### src/rtl/button_conditioner.sv
// rtl/button_conditioner.sv - synchronise, debounce and auto-repeat a raw push-button
module button_conditioner #(
    parameter int DEBOUNCE_CYCLES      = 500000,
    parameter int REPEAT_DELAY_CYCLES  = 25000000,
    parameter int REPEAT_PERIOD_CYCLES = 5000000,
    parameter int ACTIVE_LOW           = 1
) (
    input  logic clk,
    input  logic reset,
    input  logic button_raw,
    input  logic repeat_en,
    output logic btn_level,
    output logic press_pulse,
    output logic release_pulse,
    output logic long_press
);

    localparam int RPT_MAX = (REPEAT_DELAY_CYCLES > REPEAT_PERIOD_CYCLES) ?
                             REPEAT_DELAY_CYCLES : REPEAT_PERIOD_CYCLES;
    localparam int DW = $clog2(DEBOUNCE_CYCLES + 1);
    localparam int RW = $clog2(RPT_MAX + 1);

    localparam logic [DW-1:0] DEB_LAST    = DW'(DEBOUNCE_CYCLES - 1);
    localparam logic [RW-1:0] DELAY_LAST  = RW'(REPEAT_DELAY_CYCLES - 1);
    localparam logic [RW-1:0] PERIOD_LAST = RW'(REPEAT_PERIOD_CYCLES - 1);
    localparam logic          RELEASED    = (ACTIVE_LOW != 0) ? 1'b1 : 1'b0;

    typedef enum logic [2:0] {
        IDLE,
        PRESS_WAIT,
        HELD,
        REPEAT,
        RELEASE_WAIT
    } state_t;

    state_t        state;
    state_t        resume_state;
    logic [DW-1:0] deb_cnt;
    logic [RW-1:0] rpt_cnt;
    logic          sync1;
    logic          sync2;
    logic          s_btn;

    assign s_btn = sync2 ^ RELEASED;

    // deb_cnt counts stable samples including the one that left the previous state,
    // so a threshold hit happens on the sample that would make it DEBOUNCE_CYCLES.
    always_ff @(posedge clk or negedge reset) begin
        if (!reset) begin
            sync1         <= RELEASED;
            sync2         <= RELEASED;
            state         <= IDLE;
            resume_state  <= HELD;
            deb_cnt       <= '0;
            rpt_cnt       <= '0;
            btn_level     <= 1'b0;
            press_pulse   <= 1'b0;
            release_pulse <= 1'b0;
            long_press    <= 1'b0;
        end else begin
            sync1         <= button_raw;
            sync2         <= sync1;
            press_pulse   <= 1'b0;
            release_pulse <= 1'b0;
            case (state)
                IDLE: begin
                    btn_level <= 1'b0;
                    if (s_btn) begin
                        state   <= PRESS_WAIT;
                        deb_cnt <= DW'(1);
                    end
                end
                PRESS_WAIT: begin
                    if (!s_btn) begin
                        state   <= IDLE;
                        deb_cnt <= '0;
                    end else if (deb_cnt == DEB_LAST) begin
                        state       <= HELD;
                        press_pulse <= 1'b1;
                        btn_level   <= 1'b1;
                        rpt_cnt     <= '0;
                        deb_cnt     <= '0;
                    end else if (deb_cnt != '1) begin
                        deb_cnt <= deb_cnt + 1'b1;
                    end
                end
                HELD: begin
                    if (!s_btn) begin
                        state        <= RELEASE_WAIT;
                        resume_state <= HELD;
                        deb_cnt      <= DW'(1);
                    end else if (rpt_cnt == DELAY_LAST) begin
                        state       <= REPEAT;
                        long_press  <= 1'b1;
                        rpt_cnt     <= '0;
                        press_pulse <= repeat_en;
                    end else if (rpt_cnt != '1) begin
                        rpt_cnt <= rpt_cnt + 1'b1;
                    end
                end
                REPEAT: begin
                    if (!s_btn) begin
                        state        <= RELEASE_WAIT;
                        resume_state <= REPEAT;
                        deb_cnt      <= DW'(1);
                    end else if (rpt_cnt == PERIOD_LAST) begin
                        rpt_cnt     <= '0;
                        press_pulse <= repeat_en;
                    end else if (rpt_cnt != '1) begin
                        rpt_cnt <= rpt_cnt + 1'b1;
                    end
                end
                RELEASE_WAIT: begin
                    // rpt_cnt is left untouched so a release bounce resumes the same timing
                    if (s_btn) begin
                        state   <= resume_state;
                        deb_cnt <= '0;
                    end else if (deb_cnt == DEB_LAST) begin
                        state         <= IDLE;
                        release_pulse <= 1'b1;
                        btn_level     <= 1'b0;
                        long_press    <= 1'b0;
                        deb_cnt       <= '0;
                        rpt_cnt       <= '0;
                    end else if (deb_cnt != '1) begin
                        deb_cnt <= deb_cnt + 1'b1;
                    end
                end
                default: begin
                    state   <= IDLE;
                    deb_cnt <= '0;
                    rpt_cnt <= '0;
                end
            endcase
        end
    end

endmodule

### config.mk
export PLATFORM = ihp-sg13g2
export DESIGN_NAME = button_conditioner
export DESIGN_NICKNAME = d
export VERILOG_FILES = /design/src/rtl/button_conditioner.sv
export SDC_FILE = /design/constraint.sdc
export NUM_CORES = 1
export LEC_CHECK = 0
export BUFFER_PORTS_ARGS = -buffer_cell sg13g2_buf_2
export CAP_MARGIN = 10
export CORE_MARGIN = 20
export CORE_UTILIZATION = 60
export CTS_CLUSTER_SIZE = 5
export DETAILED_ROUTE_END_ITERATION = 6
export HOLD_SLACK_MARGIN = 0.05
export PLACE_DENSITY = 0.79
export RECOVER_POWER = 25
export SETUP_SLACK_MARGIN = 0.1
export SYNTH_ARGS = -nofsm -noshare
export SYNTH_HDL_FRONTEND = slang
export SYNTH_SLANG_ARGS = --single-unit
### constraint.sdc
create_clock -name clk -period 1.8 [get_ports clk]
set_input_delay 0.36 -clock clk [delete_from_list [all_inputs] [get_ports clk]]
set_output_delay 0.36 -clock clk [all_outputs]
set_load 0.02 [all_outputs]
### ihp-sg13g2_excerpts/config.mk
# Some lines of ihp-sg13g2/config.mk
# A value set with ?= is a default, which the design's own settings replace.
export DONT_USE_CELLS += \
sg13g2_lgcp_1 \
sg13g2_sighold \
sg13g2_slgcp_1 \
sg13g2_dfrbp_2
export IO_PLACER_V ?= Metal2
export IO_PLACER_H ?= Metal3
export MIN_ROUTING_LAYER    ?= Metal2
export MAX_ROUTING_LAYER    ?= Metal5
### ihp-sg13g2_excerpts/tech.lef
# Some lines of ihp-sg13g2/lef/sg13g2_tech.lef
LAYER Metal1
  TYPE ROUTING ;
  DIRECTION HORIZONTAL ;
  PITCH 0.42 ;
  WIDTH 0.16 ;
END Metal1
LAYER Metal2
  TYPE ROUTING ;
  DIRECTION VERTICAL ;
  PITCH 0.48 ;
  WIDTH 0.20 ;
END Metal2
LAYER Metal3
  TYPE ROUTING ;
  DIRECTION HORIZONTAL ;
  PITCH 0.42 ;
  WIDTH 0.20 ;
END Metal3
LAYER Metal4
  TYPE ROUTING ;
  DIRECTION VERTICAL ;
  PITCH 0.48 ;
  WIDTH 0.20 ;
END Metal4
LAYER Metal5
  TYPE ROUTING ;
  DIRECTION HORIZONTAL ;
  PITCH 0.42 ;
  WIDTH 0.20 ;
END Metal5
# Some lines of ihp-sg13g2/lef/sg13g2_stdcell.lef
SITE CoreSite
  CLASS CORE ;
  SIZE 0.48 BY 3.78 ;
END CoreSite
### ihp-sg13g2_excerpts/setRC.tcl
# Some lines of ihp-sg13g2/setRC.tcl
# kohm/um and pF/um, for estimates until the routed wires are extracted.
set_layer_rc -layer Metal2 -resistance 2.53519E-03 -capacitance 1.69121E-04
set_layer_rc -layer Metal3 -resistance 1.54329E-03 -capacitance 1.82832E-04
set_layer_rc -layer Metal4 -resistance 6.31424E-04 -capacitance 1.66454E-04
set_layer_rc -layer Metal5 -resistance 6.84051E-04 -capacitance 8.57431E-05
set_wire_rc -signal -resistance 2.07259E-03 -capacitance 1.73072E-04
set_wire_rc -clock -resistance 2.48603E-03 -capacitance 1.44812E-04
### ihp-sg13g2_excerpts/cells.lib
/* Parts of the Liberty data used for synthesis and timing (excerpt, values as in the source).
   Cells: for some kinds of gate, the type with the most instances after synthesis of the first run.
   Some cells of the worst setup path after synthesis of the first run are included. Some of that
   path's arcs have their delay table, in full. Where several tables fit an arc's edges, the slowest
   sets its delay; tables that set no delay on this path are left out. Everything else is left out.
   */
/* ihp-sg13g2/lib/sg13g2_stdcell_typ_1p20V_25C.lib */
library (sg13g2_stdcell_typ_1p20V_25C) {
  delay_model : table_lookup;
  capacitive_load_unit (1,pf);
  leakage_power_unit : "1pW";
  time_unit : "1ns";
  voltage_unit : "1V";
  nom_temperature : 25;
  nom_voltage : 1.2;
  operating_conditions (sg13g2_stdcell_typ_1p20V_25C) {
    process : 1;
    temperature : 25;
    voltage : 1.2;
  }
  lu_table_template (TIMING_DELAY_7x7ds1) {
    variable_1 : input_net_transition;
    variable_2 : total_output_net_capacitance;
  }
  cell (sg13g2_a21oi_1) {
    area : 9.072;
    cell_leakage_power : 114.477;
    pin (Y) {
      direction : "output";
      function : "!((A1*A2)+B1)";
      max_capacitance : 0.3;
      timing () {
        related_pin : "B1";
        timing_sense : negative_unate;
        timing_type : combinational;
        when : "(A1 * !A2)";
        cell_fall (TIMING_DELAY_7x7ds1) {
          index_1 ("0.0186, 0.0966, 0.174, 0.3294, 0.6408, 1.263, 2.5074");
          index_2 ("0.001, 0.0234, 0.039, 0.0648, 0.108, 0.18, 0.3");
          values ( \
            "0.0222611, 0.0743531, 0.10908, 0.166455, 0.262454, 0.422416, 0.68893", \
            "0.0440485, 0.120523, 0.158282, 0.216673, 0.31273, 0.47274, 0.739557", \
            "0.0556424, 0.155019, 0.199287, 0.263072, 0.361697, 0.521813, 0.78804", \
            "0.0705636, 0.206756, 0.263456, 0.340963, 0.451861, 0.618426, 0.885465", \
            "0.0902977, 0.282609, 0.35997, 0.462048, 0.600134, 0.793414, 1.07854", \
            "0.11463, 0.387467, 0.498386, 0.638619, 0.826027, 1.07259, 1.41312", \
            "0.142128, 0.521548, 0.682962, 0.887897, 1.14802, 1.48885, 1.93339" \
          );
        }
      }
    }
    pin (A1) {
      direction : "input";
      capacitance : 0.00301392;
      rise_capacitance : 0.00298592;
      fall_capacitance : 0.00304192;
    }
    pin (A2) {
      direction : "input";
      capacitance : 0.00304949;
      rise_capacitance : 0.00309582;
      fall_capacitance : 0.00300316;
    }
    pin (B1) {
      direction : "input";
      capacitance : 0.00287829;
      rise_capacitance : 0.0029488;
      fall_capacitance : 0.00280779;
    }
  }
  cell (sg13g2_and4_1) {
    area : 14.5152;
    pin (X) {
      direction : "output";
      function : "(A*B*C*D)";
      max_capacitance : 0.3;
      timing () {
        related_pin : "C";
        timing_sense : positive_unate;
        timing_type : combinational;
        cell_rise (TIMING_DELAY_7x7ds1) {
          index_1 ("0.0186, 0.0966, 0.174, 0.3294, 0.6408, 1.263, 2.5074");
          index_2 ("0.001, 0.0234, 0.039, 0.0648, 0.108, 0.18, 0.3");
          values ( \
            "0.135677, 0.218892, 0.264012, 0.336482, 0.456441, 0.65585, 0.988265", \
            "0.163985, 0.247489, 0.292928, 0.36531, 0.48539, 0.684994, 1.01794", \
            "0.185561, 0.270213, 0.315775, 0.388469, 0.508559, 0.708161, 1.04128", \
            "0.219531, 0.307341, 0.353256, 0.42628, 0.546785, 0.74646, 1.07889", \
            "0.270197, 0.363509, 0.410133, 0.483019, 0.603446, 0.803371, 1.13614", \
            "0.337828, 0.445484, 0.495133, 0.56716, 0.688023, 0.887675, 1.21953", \
            "0.431613, 0.562597, 0.6174, 0.694354, 0.817206, 1.01706, 1.35046" \
          );
        }
      }
    }
    pin (A) {
      direction : "input";
      capacitance : 0.00236977;
      rise_capacitance : 0.0023564;
      fall_capacitance : 0.00238314;
    }
    pin (B) {
      direction : "input";
      capacitance : 0.00249579;
      rise_capacitance : 0.00253026;
      fall_capacitance : 0.00246131;
    }
    pin (C) {
      direction : "input";
      capacitance : 0.00249119;
      rise_capacitance : 0.00253497;
      fall_capacitance : 0.00244741;
    }
    pin (D) {
      direction : "input";
      capacitance : 0.00249915;
      rise_capacitance : 0.00255237;
      fall_capacitance : 0.00244592;
    }
  }
  cell (sg13g2_dfrbpq_1) {
    area : 48.9888;
    cell_leakage_power : 510.516;
    pin (Q) {
      direction : "output";
      function : "IQ";
      max_capacitance : 0.3;
    }
    pin (CLK) {
      direction : "input";
      capacitance : 0.00276968;
      rise_capacitance : 0.00296935;
      fall_capacitance : 0.00253673;
    }
    pin (D) {
      direction : "input";
      capacitance : 0.00141962;
      rise_capacitance : 0.00140953;
      fall_capacitance : 0.00142972;
    }
    pin (RESET_B) {
      direction : "input";
      capacitance : 0.00508666;
      rise_capacitance : 0.00509659;
      fall_capacitance : 0.00507838;
    }
    ff (IQ,IQN) {
      clear : "RESET_B'";
      clocked_on : "CLK";
      next_state : "D";
    }
  }
  cell (sg13g2_nor2b_2) {
    area : 12.7008;
    pin (Y) {
      direction : "output";
      function : "!(A+!B_N)";
      max_capacitance : 0.6;
      timing () {
        related_pin : "B_N";
        timing_sense : positive_unate;
        timing_type : combinational;
        cell_rise (TIMING_DELAY_7x7ds1) {
          index_1 ("0.0186, 0.0966, 0.174, 0.3294, 0.6408, 1.263, 2.5074");
          index_2 ("0.001, 0.0468, 0.078, 0.1296, 0.216, 0.36, 0.6");
          values ( \
            "0.0785573, 0.213982, 0.30378, 0.452294, 0.700361, 1.11411, 1.80351", \
            "0.116584, 0.252127, 0.34221, 0.490906, 0.739416, 1.15316, 1.84362", \
            "0.14183, 0.278166, 0.368214, 0.51686, 0.765546, 1.17908, 1.86885", \
            "0.178896, 0.316831, 0.406917, 0.555457, 0.803968, 1.21797, 1.90772", \
            "0.230183, 0.372619, 0.462722, 0.611102, 0.859727, 1.27363, 1.96328", \
            "0.299348, 0.451771, 0.541562, 0.690273, 0.938432, 1.35275, 2.04218", \
            "0.39223, 0.563752, 0.653312, 0.801278, 1.05065, 1.46385, 2.15312" \
          );
        }
      }
    }
    pin (A) {
      direction : "input";
      capacitance : 0.00567165;
      rise_capacitance : 0.00582798;
      fall_capacitance : 0.00551533;
    }
    pin (B_N) {
      direction : "input";
      capacitance : 0.00268047;
      rise_capacitance : 0.00272502;
      fall_capacitance : 0.00263592;
    }
  }
  cell (sg13g2_o21ai_1) {
    area : 9.072;
    cell_leakage_power : 126.64;
    pin (Y) {
      direction : "output";
      function : "!((A1+A2)*B1)";
      max_capacitance : 0.3;
    }
    pin (A1) {
      direction : "input";
      capacitance : 0.00337155;
      rise_capacitance : 0.00346418;
      fall_capacitance : 0.00327892;
    }
    pin (A2) {
      direction : "input";
      capacitance : 0.0033406;
      rise_capacitance : 0.00352754;
      fall_capacitance : 0.00315366;
    }
    pin (B1) {
      direction : "input";
      capacitance : 0.00320963;
      rise_capacitance : 0.00329962;
      fall_capacitance : 0.00311964;
    }
  }
}
**The excerpt's cells in the synthesized netlist of the first run**

Instances and area:

| library cell | number | total area (um^2) |
|---|---|---|
| o21ai_1 | 77 | 698.5 |
| dfrbpq_1 | 54 | 2645.4 |
| a21oi_1 | 43 | 390.1 |
| and4_1 | 5 | 72.6 |
| nor2b_2 | 1 | 12.7 |
| other types (24) | 252 | 2227.9 |
| all cells | 432 | 6047.2 |

**Slew, load and delay along the worst setup path after synthesis of the first run**

Ideal clock, no wire load.

- Path type: register to register
- Clock arrival at the launching flip-flop: 0.0000 ns

Arc by arc:

| library cell | timing arc | edge in and out | slew at the input (ns) | fanout | load (pF) | arc delay (ns) | arrival at the output (ns) |
|---|---|---|---|---|---|---|---|
| dfrbpq_1 | CLK to Q | rise to rise | 0.0000 | 8 | 0.0244 | 0.2153 | 0.2153 |
| nand3_1 | A to Y | rise to fall | 0.1072 | 6 | 0.0201 | 0.1995 | 0.4148 |
| nor4_2 | A to Y | fall to rise | 0.1907 | 7 | 0.0214 | 0.2804 | 0.6952 |
| and4_1 | C to X | rise to rise | 0.2424 | 1 | 0.0087 | 0.2301 | 0.9253 |
| buf_8 | A to X | rise to rise | 0.0634 | 6 | 0.0180 | 0.0843 | 1.0096 |
| nor2b_2 | B_N to Y | rise to rise | 0.0246 | 2 | 0.0117 | 0.1130 | 1.1227 |
| buf_8 | A to X | rise to rise | 0.0866 | 10 | 0.0336 | 0.1018 | 1.2244 |
| a21oi_1 | B1 to Y | rise to fall | 0.0330 | 1 | 0.0032 | 0.0317 | 1.2562 |
| o21ai_1 | A2 to Y | fall to rise | 0.0663 | 1 | 0.0014 | 0.0794 | 1.3356 |

- Arrival time: 1.3356 ns
- Data required time: 1.6718 ns
- Path slack: 0.3362 ns

==> results of run 1 <==
[layout by cell type (no fill, tap or decap), drive strengths merged]
cell	n
nand3b	2
and3	8
a221oi	1
and4	5
and2	8
nand2	32
a21oi	43
xor2	1
dfrbpq	54
nor2	35
nand4	12
nor3	12
a22oi	6
a21o	8
nor4	17
or2	7
mux2	2
or3	1
o21ai	77
nand3	22
nand2b	8
nor2b	11
buf	56
inv	40
[timing repair]
item / in CTS / in global routing
pin swaps: 1 / 1
resized for setup: 0 / 6
endpoints found under the setup margin: 5 / 37
setup buffers: 2 / 1
[synthesized netlist by cell type (2+ instances only)]
cell	count	area, µm²
a21o_1	8	102
a21oi_1	43	390
a22oi_1	6	65.1
and2_1	8	72.6
and3_1	8	102
and4_1	5	72.6
buf_1	18	131
buf_8	3	70.8
dfrbpq_1	54	2650
inv_1	38	207
mux2_1	2	36.3
nand2_1	32	232
nand2b_1	8	72.6
nand3_1	22	200
nand3b_1	2	25.4
nand4_1	12	131
nor2_1	35	254
nor2b_1	10	90.7
nor3_1	12	109
nor4_1	15	163
nor4_2	2	43.5
o21ai_1	77	699
or2_1	6	54.4
[sequential cells by signal, summed over array words and instances, names as in the netlist]
name and cells:
rpt_cnt 25, deb_cnt 19, state 3, btn_level 1
long_press 1, press_pulse 1, release_pulse 1, resume_state 1
sync1 1, sync2 1
[layout make-up]
type / instances / area share [%]
Timing Repair Buffer: 47 / 5.55
Multi-Input combinational cell: 318 / 47.5
Clock buffer: 9 / 2.05
Clock inverter: 2 / 0.171
Inverter: 38 / 3.25
Sequential cell: 54 / 41.5
[worst paths after layout]
kind                                   startpoint  slack (ns)  depth (start not counted)                endpoint
hold / removal                    sync1$_DFF_PN1_        0.20                          0         sync2$_DFF_PN1_
max in group asynchronous                   reset        0.88                          3  rpt_cnt[3]$_DFFE_PN0P_
min in group asynchronous                   reset        0.39                          1    state[2]$_DFFE_PN0P_
setup reg to reg           deb_cnt[0]$_DFFE_PN0P_        0.20                          7  deb_cnt[3]$_DFFE_PN0P_
hold reg to reg                   sync1$_DFF_PN1_        0.20                          0         sync2$_DFF_PN1_
setup / recovery           deb_cnt[0]$_DFFE_PN0P_        0.20                          7  deb_cnt[3]$_DFFE_PN0P_
[cell families after synthesis]
| kind of cell | after synthesis |
|---|---|
| compound gates | 135 |
| xor+xnor | 1 |
| buf+inv | 60 |
| flops | 54 |
| mux | 2 |
| simple gates | 180 |
[power groups by stage]
stage,combinational (W),clock [W],sequential (W)
floorplan,0.0000741,0,0.00167
global placement,0.000111,0,0.00167
detailed placement,0.000115,0,0.00168
CTS,0.000115,0.000462,0.00165
global route,0.000129,0.000503,0.00165
finish,0.000116,0.000446,0.00165
[layer usage]
metal / vias up / GRT usage, % / wire [µm]
Metal3: 144 / 11.3 / 4440
Metal4: 5 / 0.119 / 687
Metal2: 1521 / 20.5 / 5660
Metal1: 1638 / - / -
Metal5: - / 0 / 55
[metrics by stage]
stage	util, %	instance area (µm²)	hold WS [ns]	worst slack [ns]
final	67.6	6370	0.199	0.201
after global routing	67.6	6370	0.193	0.0832
after CTS	67.0	6320	0.201	0.131
after detailed placement	65.3	6170	0.187	0.0347
after global placement	65.3	6170	0.185	0.155
after floorplan	-	6050	0.184	0.336
[critical path: cells and delay by family, from the launching register on]
kind | cells | cell delay (ns)
simple gates | 4 | 0.84
compound gates | 2 | 0.15
flops | 1 | 0.27
buf+inv | 1 | 0.20
==> flow_summary.json, run 1 <==
{
  "tns_ns": 0,
  "cts_buffers": 9,
  "dr.pass1.iters": 4,
  "wirelength_mm": 10.8,
  "multi_input_area_mm2": 0.00303,
  "ys_seq_elements": 54,
  "cp_cell_sequence": "nand3_1, nor4_2, and4_1, nor2b_2, buf_1, o21ai_1, o21ai_1",
  "drv_fanout": 0,
  "root_buffer": "buf_4",
  "grt_max_degree": 9,
  "p_seq_share_pct": 74.6,
  "synth_warnings": 1,
  "clock_path_buffers": 2,
  "final_hold_viol_count": 0,
  "cp_max_fo": 8,
  "io_buffers": 7,
  "synth_simple_gate_area_share_pct": 27.4,
  "die_area_mm2": 0.0197,
  "synth.distinct_cells": 29,
  "synth.avg_cell_area_um2": 14.0,
  "maxSlewHeadroom_pct": 85.6,
  "pwr-share-comb_pct": 5.2,
  "synthesis.area_mm2": 0.00605,
  "die_y_um": 140,
  "dp.cells": 454,
  "power.leakage_nw": 219,
  "max_freq_mhz": 625,
  "crit_type": "flop to flop",
  "syn-instance-count": 432,
  "grt_pass1_vias": 3044,
  "taps": 0,
  "path_clk_slew_ns": 0.05,
  "endpoint_kind": "flop",
  "fillers": 467,
  "drt_iter0_markers": 289,
  "worst_pin_slew_ns": 0.360,
  "dpl.hpwl_mm": 8.05,
  "swShare_pct": 15.8,
  "gp_congestion": 0.469,
  "grt_remaining_overflow": 0,
  "clock-sinks": 54,
  "hold_path.class": "flop to flop",
  "ys_seq_area_share_pct": 43.7,
  "vias_per_cell": 7.07,
  "wl_per_cell_um": 23.2,
  "p_int_w": 0.00186,
  "final.min_clock_period_ns": 1.60,
  "nets": 472,
  "syn_nets": 436,
  "grt_usage_pct": 7.69,
  "grt_pass1_wl_mm": 17.8,
  "insertion_delay_ns": 0.24,
  "drv_cap": 0,
  "fin_crit_sh_pct": 88.8,
  "die_w_um": 140,
  "cts_hold_buf": 0,
  "setup_viol": 0,
  "fin_worst_skew_ns": 0.00846,
  "htreeDepth": 3,
  "synthMuxAreaShare_pct": 0.600,
  "rsz0062_at_grt": "false",
  "coreArea_mm2": 0.00943,
  "slowest_stage": "dfrbpq_1",
  "drive_gt1_share_pct": 5.56,
  "antenna_found_initial": 0,
  "seqCellArea_mm2": 0.00265,
  "final_max_slew_viol_count": 0,
  "synth_comb_area_leader": "simple AND/OR/NAND/NOR gates",
  "design_power_total_w": 0.00221,
  "rows": 25,
  "max_stage_delay_ns": 0.27,
  "start_util_pct": 64.1,
  "cp.required_ns": 1.90,
  "cp.arrival_ns": 1.70,
  "powerDensity_mw_per_mm2": 347,
  "antenna_left": 0,
  "synth_compound_area_share_pct": 21.0,
  "synth_xor_area_share_pct": 0.240,
  "cts_tree": "built",
  "post-route-drc-count": 0,
  "clkPwrFrac_pct": 20.1,
  "ir_drop_mv": 3.37,
  "start_kind": "flop",
  "p_switching_w": 0.000350,
  "diodes": 0,
  "dr_total_vias": 3308,
  "status": "finished clean",
  "synthFlopType": "dfrbpq_1",
  "fin_cells": 468,
  "ioPinCount": 8,
  "cpMostUsedCell": "o21ai_1",
  "syn_to_final_growth_pct": 5.40
}
(Power assumes the default switching activity.)
==> run 2: changes to the inputs <==
--- a/config.mk
+++ b/config.mk
@@ -8,11 +8,11 @@
 export BUFFER_PORTS_ARGS = -buffer_cell sg13g2_buf_2
 export CAP_MARGIN = 10
 export CORE_MARGIN = 20
-export CORE_UTILIZATION = 60
+export CORE_UTILIZATION = 29
 export CTS_CLUSTER_SIZE = 5
 export DETAILED_ROUTE_END_ITERATION = 6
 export HOLD_SLACK_MARGIN = 0.05
-export PLACE_DENSITY = 0.79
+export PLACE_DENSITY = 0.44
 export RECOVER_POWER = 25
 export SETUP_SLACK_MARGIN = 0.1
 export SYNTH_ARGS = -nofsm -noshare
==> run 2 against run 1 <==
Compared with the run above:
- global-route usage down 2.6 points
- clock skew down 0.0041 ns
- die area up 73%
- first-iteration DRC count down 54%
- final area up 1.6%
- highest routed layer is now Metal4
==> flow_summary.json, run 2 (synthesis results as in run 1) <==
{
  "root_buffer": "buf_8",
  "wl_metal4_um": 40,
  "grt_pass1_vias": 3248,
  "drv_cap": 0,
  "powerDensity_mw_per_mm2": 380,
  "htreeDepth": 3,
  "utilization_pct": 32.2,
  "post-route-drc-count": 0,
  "cp_cell_sequence": "or2_1, nor4_1, nand4_1, and4_1, buf_2, buf_1, a22oi_1, o21ai_1",
  "hold_path.class": "flop to flop",
  "fin_crit_sh_pct": 85.1,
  "start_kind": "flop",
  "cts_setup_buffers": 0,
  "endpoint_kind": "flop",
  "min_path_cells": 0,
  "place_ws_ns": 0.254,
  "maxSlewHeadroom_pct": 75.5,
  "syn_to_final_growth_pct": 7.08,
  "cp.arrival_ns": 1.59,
  "drive_gt1_share_pct": 4.41,
  "max_stage_delay_ns": 0.31,
  "dr.pass1.iters": 4,
  "dpl.hpwl_mm": 9.34,
  "fin_worst_skew_ns": 0.00439,
  "layout_common_cells": "o21ai_1 (77), dfrbpq_1 (54), buf_1 (49)",
  "seqCellArea_mm2": 0.00265,
  "hold_slack_ns": 0.195,
  "diodes": 0,
  "slowest_stage": "nor4_1",
  "final_max_slew_viol_count": 0,
  "ir_drop_mv": 2.33,
  "io_buffers": 7,
  "power.leakage_nw": 868,
  "final_common_cell": "o21ai_1",
  "grt_pass1_wl_mm": 20.0,
  "antenna_left": 0,
  "rsz0062_at_grt": "false",
  "cts_tree": "built",
  "largest-register": "rpt_cnt",
  "largest_register_ffs": 25,
  "vias_per_cell": 6.64,
  "die_y_um": 184,
  "wirelength_mm": 12.4,
  "grt_remaining_overflow": 0,
  "layout_setup_ws_ns": 0.268,
  "status": "finished clean",
  "wl_per_cell_um": 26.1,
  "dp.cells": 465,
  "fillers": 1366,
  "wl_metal3_mm": 5.64,
  "taps": 0,
  "worst_pin_slew_ns": 0.613,
  "dr_total_vias": 3159,
  "fin_cells": 476,
  "start_util_pct": 30.0,
  "tns_ns": 0,
  "max_freq_mhz": 653,
  "nets": 480,
  "clock_path_buffers": 2,
  "rows": 37,
  "multi_input_area_mm2": 0.00299,
  "clock-sinks": 54,
  "cp_max_fo": 8,
  "path_clk_slew_ns": 0.03,
  "die_w_um": 184,
  "die_area_mm2": 0.0340,
  "setup_viol": 0,
  "top_regs": "rpt_cnt x25, deb_cnt x19, state x3",
  "cts_buffers": 9,
  "gp_congestion": 0.472,
  "grt_max_degree": 9,
  "final.min_clock_period_ns": 1.53,
  "drt_iter0_markers": 133,
  "crit_type": "flop to flop",
  "wirelength_metal2_mm": 6.75,
  "r2r_cells": 8,
  "drv_fanout": 0,
  "cp.required_ns": 1.86,
  "ioPinCount": 8,
  "coreArea_mm2": 0.0201,
  "final_hold_viol_count": 0,
  "antenna_found_initial": 0,
  "grt_usage_pct": 5.06,
  "insertion_delay_ns": 0.18
}
## run 2: timing repair
| action | CTS | global route |
|---|---|---|
| hold buffers | 0 | 0 |
| setup endpoints to repair | 0 | 4 |
| resized for setup | 0 | 2 |
| endpoints found under the hold margin | 0 | 0 |
## run 2: worst paths after layout
| check | end | startpoint | slack, ns |
|---|---|---|---|
| worst max register to register | rpt_cnt[19]$_DFFE_PN0P_ | deb_cnt[7]$_DFFE_PN0P_ | 0.27 |
| max in group asynchronous | deb_cnt[7]$_DFFE_PN0P_ | reset | 0.74 |
| min in group asynchronous | sync2$_DFF_PN1_ | reset | 0.51 |
| worst min register to register | sync2$_DFF_PN1_ | sync1$_DFF_PN1_ | 0.20 |
| worst max-delay path | rpt_cnt[19]$_DFFE_PN0P_ | deb_cnt[7]$_DFFE_PN0P_ | 0.27 |
| worst min-delay path | sync2$_DFF_PN1_ | sync1$_DFF_PN1_ | 0.20 |
## run 2: area by class of cell
class	instances	share of cell area [%]
multi-input combinational	318	46.2
sequential	54	40.9
timing repair buffer	55	6.33
clock buffer	9	3.28
inverter	38	3.19
clock inverter	2	0.168
## run 2: critical path, delay by kind of cell (launching register included)
family / cells / cell delay [ns]
flops: 1 / 0.23
buf+inv: 2 / 0.25
compound gates: 2 / 0.19
simple gates: 4 / 0.75
## run 2: metal layers
metal / up-vias / track usage (%) / share of wire, %
Metal4: 0 / 0 / 0.32
Metal5: - / 0 / 0
Metal2: 1497 / 12.4 / 54
Metal3: 17 / 8.32 / 45
Metal1: 1645 / - / -
## run 2: report_power, final
part           total (W)  switching [W]  internal [W]
Combinational   0.000130      0.0000871     0.0000426
Clock           0.000676       0.000304      0.000372
Sequential       0.00165     0.00000847       0.00164
## run 2: stage by stage
| stage | power [W] | instance area, µm² |
|---|---|---|
| 2_1_floorplan | 0.00175 | 6050 |
| 3_3_place_gp | 0.00180 | 6250 |
| 3_5_place_dp | 0.00180 | 6250 |
| 4_1_cts | 0.00249 | 6480 |
| 5_1_grt | 0.00255 | 6480 |
| 6_report | 0.00246 | 6480 |
==> run 3: changes to the inputs <==
==> constraint.sdc (replaced) <==
create_clock -name clk -period 1.8 [get_ports clk]
set_input_delay 0.45 -clock clk [delete_from_list [all_inputs] [get_ports clk]]
set_output_delay 0.45 -clock clk [all_outputs]
set_load 0.02 [all_outputs]
==> run 3 against run 2 <==
Compared with the run above:
- critical path depth fell by 1
- clock power fell by 1%
- clock-buffer cell count did not move
- first-iteration DRC count fell by 5.3%
- via count rose by 1.3%
- register-to-register slack barely moved
- combinational power barely moved
- worst setup slack got worse by 0.0048 ns
- maximum frequency fell by 0.31%
- total power fell by 0.36%
- largest power group unchanged
- highest routed layer unchanged
==> flow_summary.json, run 3 (synthesis results as in run 1) <==
{
  "drt_iter0_markers": 126,
  "post-route-drc-count": 0,
  "die_w_um": 184,
  "fin_worst_skew_ns": 0.00425,
  "dr_total_vias": 3200,
  "dr.pass1.iters": 4,
  "final.min_clock_period_ns": 1.54,
  "vias_per_cell": 6.72,
  "p_int_w": 0.00206,
  "grt_pass1_vias": 3229,
  "io_buffers": 7,
  "clock_path_buffers": 2,
  "utilization_pct": 32.2,
  "largest-register": "rpt_cnt",
  "p_switching_w": 0.000390,
  "power.leakage_nw": 870,
  "swShare_pct": 15.9,
  "design_power_total_w": 0.00245,
  "die_y_um": 184,
  "tns_ns": 0,
  "coreArea_mm2": 0.0201,
  "cp_max_fo": 8,
  "cts_tree": "built",
  "cp.required_ns": 1.84,
  "largest_register_ffs": 25,
  "wirelength_mm": 12.4,
  "ir_drop_mv": 3.05,
  "setup_viol": 0,
  "cp.arrival_ns": 1.58,
  "gp_congestion": 0.471,
  "grt_max_degree": 9,
  "syn_to_final_growth_pct": 7.20,
  "clock-sinks": 54,
  "hold_path.class": "flop to flop",
  "crit_type": "flop to flop",
  "final_hold_viol_count": 0,
  "final_max_slew_viol_count": 0,
  "antenna_found_initial": 0,
  "top_regs": "rpt_cnt x25, deb_cnt x19, state x3",
  "htreeDepth": 3,
  "wl_per_cell_um": 26.1,
  "p_seq_share_pct": 67.4,
  "grt_usage_pct": 5.10,
  "drv_fanout": 0,
  "final_common_cell": "o21ai_1",
  "die_area_mm2": 0.0340,
  "fin_crit_sh_pct": 85.4,
  "insertion_delay_ns": 0.18,
  "maxSlewHeadroom_pct": 75.2,
  "start_kind": "flop",
  "clkPwrFrac_pct": 27.2,
  "diodes": 0,
  "antenna_left": 0,
  "cts_setup_buffers": 0,
  "grt_remaining_overflow": 0,
  "grt_pass1_wl_mm": 20.1,
  "drive_gt1_share_pct": 5.25,
  "powerDensity_mw_per_mm2": 378,
  "path_clk_slew_ns": 0.03,
  "pwr-share-comb_pct": 5.4,
  "root_buffer": "buf_8",
  "layout_common_cells": "o21ai_1 (77), dfrbpq_1 (54), buf_1 (45)",
  "max_freq_mhz": 651,
  "drv_cap": 0,
  "rsz0062_at_grt": "false",
  "taps": 0,
  "rows": 37,
  "nets": 480,
  "cts_buffers": 9,
  "ioPinCount": 8,
  "start_util_pct": 30.0,
  "status": "finished clean",
  "dpl.hpwl_mm": 9.45,
  "worst_pin_slew_ns": 0.622,
  "endpoint_kind": "flop"
}
==> run 3: changes by cell type in the layout (fill, tap and decap cells not counted) <==
| cell | delta |
|---|---|
| buf_1 | -4 |
| buf_2 | +4 |
==> run 3: metal layers <==
metal	vias up	track usage, %	wire, µm
Metal1	1653	-	-
Metal2	1471	12.7	6620
Metal3	76	8.22	5510
Metal4	0	0	286
Metal5	-	0	0
==> run 3: worst paths after layout <==
kind	startpoint	endpoint	slack, ns	cells after the start
min reg2reg	sync1$_DFF_PN1_	sync2$_DFF_PN1_	0.20	0
max	rpt_cnt[0]$_DFFE_PN0P_	rpt_cnt[15]$_DFFE_PN0P_	0.26	7
max in group asynchronous	reset	rpt_cnt[6]$_DFFE_PN0P_	0.74	3
min in group asynchronous	reset	deb_cnt[16]$_DFFE_PN0P_	0.62	1
max reg2reg	rpt_cnt[0]$_DFFE_PN0P_	rpt_cnt[15]$_DFFE_PN0P_	0.26	7
min	sync1$_DFF_PN1_	sync2$_DFF_PN1_	0.20	0
==> run 3: timing repair <==
| item | 4_1_cts | 5_1_grt |
|---|---|---|
| endpoints found under the setup margin | 0 | 4 |
| hold buffers | 0 | 0 |
| gates resized for setup | 0 | 2 |
==> run 3: final cells by class <==
class | count | area, µm²
sequential | 54 | 2650
multi-input combinational | 318 | 2990
clock inverter | 2 | 10.9
inverter | 38 | 207
timing repair buffer | 55 | 417
fill | 1354 | 13700
clock buffer | 9 | 212
==> run 3: worst max-delay path, cell delays in order, from the launching register on <==
cell      delay [ns]
dfrbpq_1        0.23
and3_1          0.19
nand2_1         0.20
nor4_2          0.20
and3_2          0.25
buf_1           0.16
a21oi_1         0.07
o21ai_1         0.11
==> run 3: per-stage QoR <==
step | cell area [µm²] | hold slack [ns] | setup WS, ns | instances
finish | 6480 | 0.201 | 0.263 | 476
global route | 6480 | 0.208 | 0.104 | 476
CTS | 6480 | 0.203 | 0.249 | 476
detailed placement | 6250 | 0.193 | 0.267 | 465
global placement | 6250 | 0.184 | 0.235 | 465
floorplan | 6050 | 0.184 | 0.336 | 432
==> run 3: power by group through the flow <==
| stage | Combinational (W) | Sequential (W) | Clock, W |
|---|---|---|---|
| floorplan | 0.0000741 | 0.00167 | 0 |
| global placement | 0.000131 | 0.00167 | 0 |
| detailed placement | 0.000133 | 0.00167 | 0 |
| CTS | 0.000134 | 0.00165 | 0.000690 |
| global route | 0.000150 | 0.00165 | 0.000735 |
| finish | 0.000131 | 0.00165 | 0.000666 |
